`config.mk`:
```
export PLATFORM = ihp-sg13g2
export DESIGN_NAME = seg7_scan_mux
export DESIGN_NICKNAME = d
export VERILOG_FILES = /design/src/rtl/seg7_pkg.sv /design/src/rtl/seg7_decode.sv /design/src/rtl/seg7_scan_mux.sv
export SDC_FILE = /design/constraint.sdc
export NUM_CORES = 1
export LEC_CHECK = 0
export ABC_AREA = 1
export BUFFER_PORTS_ARGS = -buffer_cell sg13g2_buf_1
export CAP_MARGIN = 5
export CORE_MARGIN = 25
export CORE_UTILIZATION = 59
export DETAILED_ROUTE_END_ITERATION = 8
export PLACE_DENSITY = 0.82
export SLEW_MARGIN = 20
export SYNTH_ARGS = -nofsm -noshare
export SYNTH_HDL_FRONTEND = slang
export SYNTH_SLANG_ARGS = --single-unit
```
`constraint.sdc`:
```
create_clock -name clk_i -period 2.75 [get_ports clk_i]
set_clock_uncertainty 0.1 [all_clocks]
set_input_delay 0.275 -clock clk_i [delete_from_list [all_inputs] [get_ports clk_i]]
set_output_delay 0.275 -clock clk_i [all_outputs]
set_load 0.01 [all_outputs]
```
`src/rtl/seg7_pkg.sv`:
```
// Shared constants and helpers for the multiplexed seven-segment scanner.
package seg7_pkg;

  localparam int SEG_A  = 0;
  localparam int SEG_B  = 1;
  localparam int SEG_C  = 2;
  localparam int SEG_D  = 3;
  localparam int SEG_E  = 4;
  localparam int SEG_F  = 5;
  localparam int SEG_G  = 6;
  localparam int SEG_DP = 7;

  // Active-high gfedcba pattern for one hex nibble
  function automatic logic [6:0] seg7_hex(input logic [3:0] nibble);
    case (nibble)
      4'h0: return 7'h3F;
      4'h1: return 7'h06;
      4'h2: return 7'h5B;
      4'h3: return 7'h4F;
      4'h4: return 7'h66;
      4'h5: return 7'h6D;
      4'h6: return 7'h7D;
      4'h7: return 7'h07;
      4'h8: return 7'h7F;
      4'h9: return 7'h6F;
      4'hA: return 7'h77;
      4'hB: return 7'h7C;
      4'hC: return 7'h39;
      4'hD: return 7'h5E;
      4'hE: return 7'h79;
      default: return 7'h71;
    endcase
  endfunction

  function automatic int idx_w(input int n);
    return (n <= 2) ? 1 : $clog2(n);
  endfunction

endpackage

```
`src/rtl/seg7_decode.sv`:
```
// Nibble + decimal point + blank to active-high {dp,g,f,e,d,c,b,a}.
module seg7_decode
  import seg7_pkg::*;
(
  input  logic [3:0] nibble_i,
  input  logic       dp_i,
  input  logic       blank_i,
  output logic [7:0] seg_o
);

  always_comb begin
    seg_o = '0;
    if (!blank_i) begin
      seg_o[SEG_G:SEG_A] = seg7_hex(nibble_i);
      seg_o[SEG_DP]      = dp_i;
    end
  end

endmodule

```
`src/rtl/seg7_scan_mux.sv`:
```
// Multiplexed seven-segment scanner with guard band, PWM dimming and
// frame-synchronous commit of shadowed display data.
module seg7_scan_mux
  import seg7_pkg::*;
#(
  parameter int DIGITS     = 8,
  parameter int SCAN_DIV   = 100000,
  parameter int GUARD      = 64,
  parameter int BRIGHT_W   = 4,
  parameter int ACTIVE_LOW = 1
) (
  input  logic                  clk_i,
  input  logic                  rst_n_i,
  input  logic [4*DIGITS-1:0]   value_i,
  input  logic [DIGITS-1:0]     dp_i,
  input  logic [DIGITS-1:0]     blank_i,
  input  logic [BRIGHT_W-1:0]   bright_i,
  input  logic                  load_i,
  output logic [DIGITS-1:0]     anodes_o,
  output logic [7:0]            cathodes_o,
  output logic                  frame_tick_o
);

  localparam int IDX_W = idx_w(DIGITS);
  localparam int PRE_W = idx_w(SCAN_DIV);
  localparam logic [PRE_W-1:0] PRE_LAST = PRE_W'(SCAN_DIV - 1);
  localparam logic [PRE_W-1:0] GUARD_V  = PRE_W'(GUARD);
  localparam logic [IDX_W-1:0] IDX_LAST = IDX_W'(DIGITS - 1);
  localparam logic             POL      = (ACTIVE_LOW != 0);

  logic [PRE_W-1:0]    presc_q, presc_d;
  logic [IDX_W-1:0]    idx_q, idx_d;
  logic [BRIGHT_W-1:0] pwm_q, pwm_d;
  logic                pending_q, pending_d;
  logic [4*DIGITS-1:0] sh_val_q, sh_val_d, disp_val_q, disp_val_d;
  logic [DIGITS-1:0]   sh_dp_q, sh_dp_d, disp_dp_q, disp_dp_d;
  logic [DIGITS-1:0]   sh_blank_q, sh_blank_d, disp_blank_q, disp_blank_d;
  logic [DIGITS-1:0]   anodes_q, anodes_d, an_on;
  logic [7:0]          cathodes_q, cathodes_d, seg_raw;
  logic                frame_tick_q, frame_tick_d;
  logic                last_slot, tick_now, on_window;
  logic [3:0]          nib_sel;
  logic                dp_sel, blank_sel;

  always_comb begin
    last_slot = (presc_q == PRE_LAST);
    tick_now  = last_slot && (idx_q == IDX_LAST);
    presc_d   = last_slot ? '0 : presc_q + 1'b1;
    idx_d     = idx_q;
    if (last_slot) idx_d = (idx_q == IDX_LAST) ? '0 : idx_q + 1'b1;
    pwm_d     = pwm_q + 1'b1;

    sh_val_d   = load_i ? value_i : sh_val_q;
    sh_dp_d    = load_i ? dp_i    : sh_dp_q;
    sh_blank_d = load_i ? blank_i : sh_blank_q;
    pending_d  = pending_q | load_i;

    disp_val_d   = disp_val_q;
    disp_dp_d    = disp_dp_q;
    disp_blank_d = disp_blank_q;
    // Display data only ever changes at the frame boundary; a load on that
    // very cycle bypasses the shadow so it is not deferred a whole frame.
    if (tick_now) begin
      if (load_i) begin
        disp_val_d   = value_i;
        disp_dp_d    = dp_i;
        disp_blank_d = blank_i;
      end else if (pending_q) begin
        disp_val_d   = sh_val_q;
        disp_dp_d    = sh_dp_q;
        disp_blank_d = sh_blank_q;
      end
      pending_d = 1'b0;
    end
  end

  // Outputs are computed from next-state values so the registered pins line
  // up with the counters after the same edge.
  always_comb begin
    on_window = (presc_d >= GUARD_V) && (pwm_d <= bright_i);
    nib_sel   = '0;
    dp_sel    = 1'b0;
    blank_sel = 1'b1;
    an_on     = '0;
    for (int i = 0; i < DIGITS; i++) begin
      if (idx_d == IDX_W'(i)) begin
        nib_sel   = disp_val_d[4*i +: 4];
        dp_sel    = disp_dp_d[i];
        blank_sel = disp_blank_d[i];
        an_on[i]  = on_window && !disp_blank_d[i];
      end
    end
    anodes_d     = an_on ^ {DIGITS{POL}};
    cathodes_d   = seg_raw ^ {8{POL}};
    frame_tick_d = (presc_d == PRE_LAST) && (idx_d == IDX_LAST);
  end

  seg7_decode u_decode (
    .nibble_i (nib_sel),
    .dp_i     (dp_sel),
    .blank_i  (blank_sel),
    .seg_o    (seg_raw)
  );

  always_ff @(posedge clk_i) begin
    if (!rst_n_i) begin
      presc_q      <= '0;
      idx_q        <= '0;
      pwm_q        <= '0;
      pending_q    <= 1'b0;
      sh_val_q     <= '0;
      sh_dp_q      <= '0;
      sh_blank_q   <= '1;
      disp_val_q   <= '0;
      disp_dp_q    <= '0;
      disp_blank_q <= '1;
      anodes_q     <= {DIGITS{POL}};
      cathodes_q   <= {8{POL}};
      frame_tick_q <= 1'b0;
    end else begin
      presc_q      <= presc_d;
      idx_q        <= idx_d;
      pwm_q        <= pwm_d;
      pending_q    <= pending_d;
      sh_val_q     <= sh_val_d;
      sh_dp_q      <= sh_dp_d;
      sh_blank_q   <= sh_blank_d;
      disp_val_q   <= disp_val_d;
      disp_dp_q    <= disp_dp_d;
      disp_blank_q <= disp_blank_d;
      anodes_q     <= anodes_d;
      cathodes_q   <= cathodes_d;
      frame_tick_q <= frame_tick_d;
    end
  end

  assign anodes_o     = anodes_q;
  assign cathodes_o   = cathodes_q;
  assign frame_tick_o = frame_tick_q;

endmodule

```
## After elaboration in Yosys (flattened, before gate mapping)

Memories as Yosys holds them, arrays and structs flattened.
Cells that the tools add are included.

| operators by class | value |
|---|---|
| $lt $le $gt $ge | 2 |
| add/subtract/negate cells | 3 |
| bitwise gates (word level) | 4 |
| equal/unequal tests | 10 |
| muxes and demuxes | 45 |
| reductions and logical operators | 21 |

Operator list:

| cell | number |
|---|---|
| 32-bit 2-to-1 mux | 3 |
| 8-bit 2-to-1 mux | 7 |
| 17-bit == test (second input constant) | 2 |
| 4-bit 2-to-1 mux | 8 |
| 1-bit 2-to-1 mux | 24 |
| 17-bit by 1-bit adder with 17-bit output (second input constant) | 1 |
| 17-bit by 7-bit >= comparator with 1-bit output (second input constant) | 1 |
| 17-bit 2-to-1 mux | 1 |
| 8-bit inverter | 2 |
| 3-bit == test (second input constant) | 5 |
| 1-bit logical AND | 11 |
| 1-bit zero test | 8 |
| 3-bit by 2-bit == test with 1-bit output (second input constant) | 2 |
| 3-bit 2-to-1 mux | 2 |
| 4-bit by 1-bit adder with 4-bit output (second input constant) | 1 |
| 4-bit <= comparator | 1 |
| 3-bit by 1-bit adder with 3-bit output (second input constant) | 1 |
| 3-bit by 1-bit == test with 1-bit output (second input constant) | 1 |
| 3-bit zero test | 1 |
| 2-bit OR reduction | 1 |
| 1-bit inverter | 1 |
| 1-bit OR | 1 |

| word-level totals | value |
|---|---|
| output and inout bits | 17 |
| memories kept | 1 |
| input bits | 55 |
| word-level logic and storage cells | 99 |
| bits in registers | 138 |
| bits in read-only memories | 112 |

Memory list:

| memory | depth | bits a word | rd ports | clocked after Yosys merged registers in | write ports | line | text |
|---|---|---|---|---|---|---|---|
| (name not given) | 16 | 7 | 1 | 0 | 0 | seg7_pkg.sv:15 | `case (nibble)` |

## Logic depth before layout (Yosys ltp)

An unclocked memory read counts as a cell.

| depth | value |
|---|---|
| depth in word-level cells | 15 |
| mapped depth | 21 |

## Hierarchy

Synthesis repeated with hierarchy kept, for this count alone.

| second synthesis, totals | value |
|---|---|
| cell total of the unflattened synthesis | 864 |
| area total of the unflattened synthesis | 12,732.6 um2 |

By module, submodules not included:

| module | instances | area each (um2) | cells an instance |
|---|---|---|---|
| seg7_scan_mux | 1 | 12,340.7 | 817 |
| seg7_decode | 1 | 391.9 | 47 |

## Least setup slack after synthesis

No wires, ideal clock.

| timing path | value |
|---|---|
| path kind | reg-to-reg |
| start point | register presc_q[0] |
| end point | register cathodes_q[1] (netlist: cathodes_o[1]) |
| clock period less this slack | 1,915 ps |
| data arrival time | 1,693 ps |
| path slack | 835 ps |
| path buffers | 1 |
| stages on the path, launching flop included | 18 |
| library setup time | 122 ps |
| path through | dfrbpq_1 -> nand2_2 -> nor2_2 -> nand3_1 -> nor2_2 -> nand3_1 -> nor2_2 -> buf_8 -> o21ai_1 -> nand2_2 -> nor2_2 -> nor2_2 -> nand2_2 -> nor2_2 -> nand2_2 -> nand2b_2 -> nand2_2 -> nand2_2 |

| on the way | value |
|---|---|
| word-level cells in the longest chain between the ends | 14 |

Ends and longest elaborated chain:

| what | line | text |
|---|---|---|
| start: declaration | seg7_scan_mux.sv:31 | `logic [PRE_W-1:0] presc_q, presc_d;` |
| start signal: assignment | seg7_scan_mux.sv:121 | `presc_q <= presc_d;` |
| 17-bit == test (*) | seg7_scan_mux.sv:46 | `last_slot = (presc_q == PRE_LAST);` |
| 3-bit 2-to-1 mux or 1-bit logical AND (tied branches) | seg7_scan_mux.sv:50, seg7_scan_mux.sv:47 |  |
| 3-bit zero test or 32-bit 2-to-1 mux (tied branches) | seg7_scan_mux.sv:86, seg7_scan_mux.sv:63 |  |
| 4-bit 2-to-1 mux (8 in series) | seg7_scan_mux.sv:86 | `if (idx_d == IDX_W'(i)) begin` |
| memory 16 x 7 bit | - |  |
| 8-bit 2-to-1 mux (*) | seg7_decode.sv:13 | `if (!blank_i) begin` |
| 8-bit inverter (no line) (*) | - |  |
| end signal: assignment | seg7_scan_mux.sv:118 | `cathodes_q <= {8{POL}};` |
| end signal: assignment | seg7_scan_mux.sv:132 | `cathodes_q <= cathodes_d;` |
| end: declaration | seg7_scan_mux.sv:39 | `logic [7:0] cathodes_q, cathodes_d, seg_raw;` |

Mark *: on every way between the ends. The rest lies on a longest branch, timed or not.
A chain may end at the register's enable or synchronous reset.

## Worst setup path in the final report

| timing path | value |
|---|---|
| start point | register presc_q[0] |
| end point | register cathodes_q[3] (netlist: cathodes_o[3]) |

The elaborated chain is that of the path after synthesis.

==> impl_metrics.json <==
{
  "final_util": 0.757,
  "ys_seq_elements": 138,
  "period_share": 0.916,
  "placed_area_mm2": 0.0145,
  "slew_viol_final": 0,
  "netlist_instances": 853,
  "drv_fanout": 1,
  "dp_hpwl_mm": 18.2,
  "synth_area_per_cell_um2": 15.2,
  "rsz0062_at_grt": "no",
  "hold_buffers": 0,
  "path_max_fanout": 8,
  "drive_gt1_frac": 0.0856,
  "synth_area_leaders": "dfrbpq_1 (52%), nor2_1 (9.0%), nand2_1 (6.3%)",
  "start_util": 0.612,
  "multi_input_comb_area_mm2": 0.00546,
  "start_kind": "flop",
  "setup_tns_ns": 0,
  "grt_pass1_vias": 6152,
  "total_power_uw": 5350,
  "cts_setup_buffers": 0,
  "numCtsBuffers": 49,
  "cap_violations": 0,
  "dr.pass1.iters": 4,
  "endpoint_kind": "flop",
  "cts_tree": "done",
  "ant_nets": 0,
  "std_cell_rows": 38,
  "worst_slew_pin_slew_ns": 0.383,
  "max_freq_ghz": 0.397,
  "intPower_uw": 4510,
  "holdWs_ns": 0.0177,
  "num_antenna_cells": 0,
  "numPortBuffers": 71,
  "n_tap_cell": 0,
  "whs_path_depth": 3,
  "cp.arrival_ns": 2.66,
  "path_clk_slew_ns": 0.02,
  "gp_congestion": 0.507,
  "ir_drop_v": 0.00591,
  "crit_path_max_incr_delay_ns": 0.24,
  "antenna_found_initial": 0,
  "p_sw_frac": 0.158,
  "critPathRequiredTime_ns": 2.89,
  "crit_type": "reg -> reg",
  "grt_remaining_overflow": 0,
  "hold_viol": 0,
  "first_iter_violations": 358,
  "design_area_mm2": 0.0160,
  "coreArea_mm2": 0.0212,
  "cts_root_buffer": "buf_8",
  "die-width_um": 198,
  "slew_headroom": 0.847,
  "violations": "fanout limit",
  "p_switching_uw": 843,
  "path_common_cell": "nand3_1",
  "area_growth_syn_to_layout_pct": 23.8,
  "drc": 0,
  "die_h_um": 198,
  "power.share.clock": 0.458,
  "grt_max_degree": 17,
  "fillers": 955,
  "grt.total_usage": 0.0849,
  "cts.sinks": 138,
  "routedWlPerCell_um": 21.1,
  "synthFlopType": "dfrbpq_1",
  "rr_worst_depth": 16,
  "via_count": 5990,
  "cpMaxStageDelayCell": "nand3_1",
  "sequentialPowerShare": 0.510,
  "synth.top_cells.by_count": "nor2_1 (161), dfrbpq_1 (138), nand2_1 (113), nand2b_1 (60), inv_1 (59)",
  "yosysTopAreaCell": "dfrbpq_1",
  "finalCriticalPeriod_ns": 2.52,
  "clock_latency_ns": 0.37,
  "fin_nets": 1180,
  "drt-vias-per-instance": 5.29,
  "yosysUniqueCellTypes": 32,
  "p_per_area_mw_per_mm2": 334,
  "synth-seq-area-share": 0.522,
  "setup_viol": 0,
  "ioPinCount": 72,
  "cts.htree.levels": 5,
  "leakagePower_uw": 0.419,
  "clock_path_buffers": 3,
  "post-synth-top-count-cell": "nor2_1",
  "regArea_mm2": 0.00676,
  "synth_top_area_share": 0.522,
  "synth_area_mm2": 0.0129,
  "postRouteWirelength_mm": 23.9,
  "post_cts_resized": 0,
  "status": "finished with violations",
  "combPwrFrac": 0.031,
  "yosysWarnings": 1,
  "dieArea_mm2": 0.0393,
  "hp-class": "in -> reg",
  "worstPathCellList": "nand2_2 > nor2_2 > nand3_1 > nor2_2 > nand3_1 > nor2_2 > buf_1 > o21ai_1 > nand3_1 > nand2_1 > nor2_1 > nand2_2 > inv_1 > a21oi_1 > nand2_1 > nand3_1",
  "grt_first_pass_wirelength_mm": 38.8
}
==> path summary, 6_finish.rpt <==
check	from	end	slack, ns
hold / removal	value_i[10]	sh_val_q[10]	0.02
setup reg to reg	presc_q[0]	cathodes_o[3]	0.23
hold reg to reg	presc_q[0]	presc_q[0]	0.19
setup / recovery	presc_q[0]	cathodes_o[3]	0.23
==> per-stage QoR <==
stage | std cells | worst slack, ns
floorplan | 990 | 0.835
finish | 1133 | 0.232
global placement | 1074 | 0.455
CTS | 1133 | 0.257
detailed placement | 1074 | 0.298
global route | 1133 | 0.0153
==> cell families (layout without fill, tap and decap cells) <==
logic type             after synthesis  after routing  share of synthesized area
AND/OR/NAND/NOR                    510            510                      0.332
flip-flops                         138            138                      0.522
buffers and inverters              102            245                     0.0554
AO/OA/AOI/OAI                       74             74                     0.0527
multiplexers                        20             20                     0.0280
XOR/XNOR                             8              8                    0.00897
other                                1            138                   0.000561
==> layer usage <==
metal / vias up / GRT usage / wire, µm
Metal3: 120 / 0.125 / 9960
Metal4: 0 / 0.00203 / 755
Metal1: 3271 / - / -
Metal5: - / 0 / 0
Metal2: 2599 / 0.224 / 13200
==> critical path: cells and delay by family, from the launching register on <==
kind	cells	cell delay, ns
AOI/OAI and AO/OA	2	0.22
buffers and inverters	2	0.34
DFF	1	0.21
and+or+nand+nor	12	1.52
==> sequential cells by signal (all words and copies together), names as in the netlist <==
register      flops
anodes_o          8
cathodes_o        8
disp_blank_q      8
disp_dp_q         8
disp_val_q       32
frame_tick_o      1
idx_q             3
pending_q         1
presc_q          17
pwm_q             4
sh_blank_q        8
sh_dp_q           8
sh_val_q         32
==> placed cells by master, fill, tap and decap left out, drive strengths merged <==
cell	instances
xnor2	7
or2	1
nand3b	1
and3	15
xor2	1
nor2b	5
nand4	5
nand3	58
buf	171
nand2b	61
or4	1
nor4	2
o21ai	58
mux2	20
inv	74
dfrbpq	138
nor3	43
tiehi	138
and2	12
nand2	128
a21oi	16
nor2	178
==> power groups by stage <==
stage          sequential (µW)  clock (µW)  combinational, µW
5_1_grt                   2730        2590                192
4_1_cts                   2730        2470                165
2_1_floorplan             2740           0                114
3_3_place_gp              2750           0                160
3_5_place_dp              2750           0                162
6_report                  2730        2450                168
==> layout make-up <==
class	instances	area share
Inverter	64	0.0223
Timing Repair Buffer	122	0.0556
Multi-Input combinational cell	612	0.341
Clock inverter	10	0.00340
Tie cell	138	0.0625
Clock buffer	49	0.0938
Sequential cell	138	0.422
No activity file was read; power rests on OpenSTA's default activity.
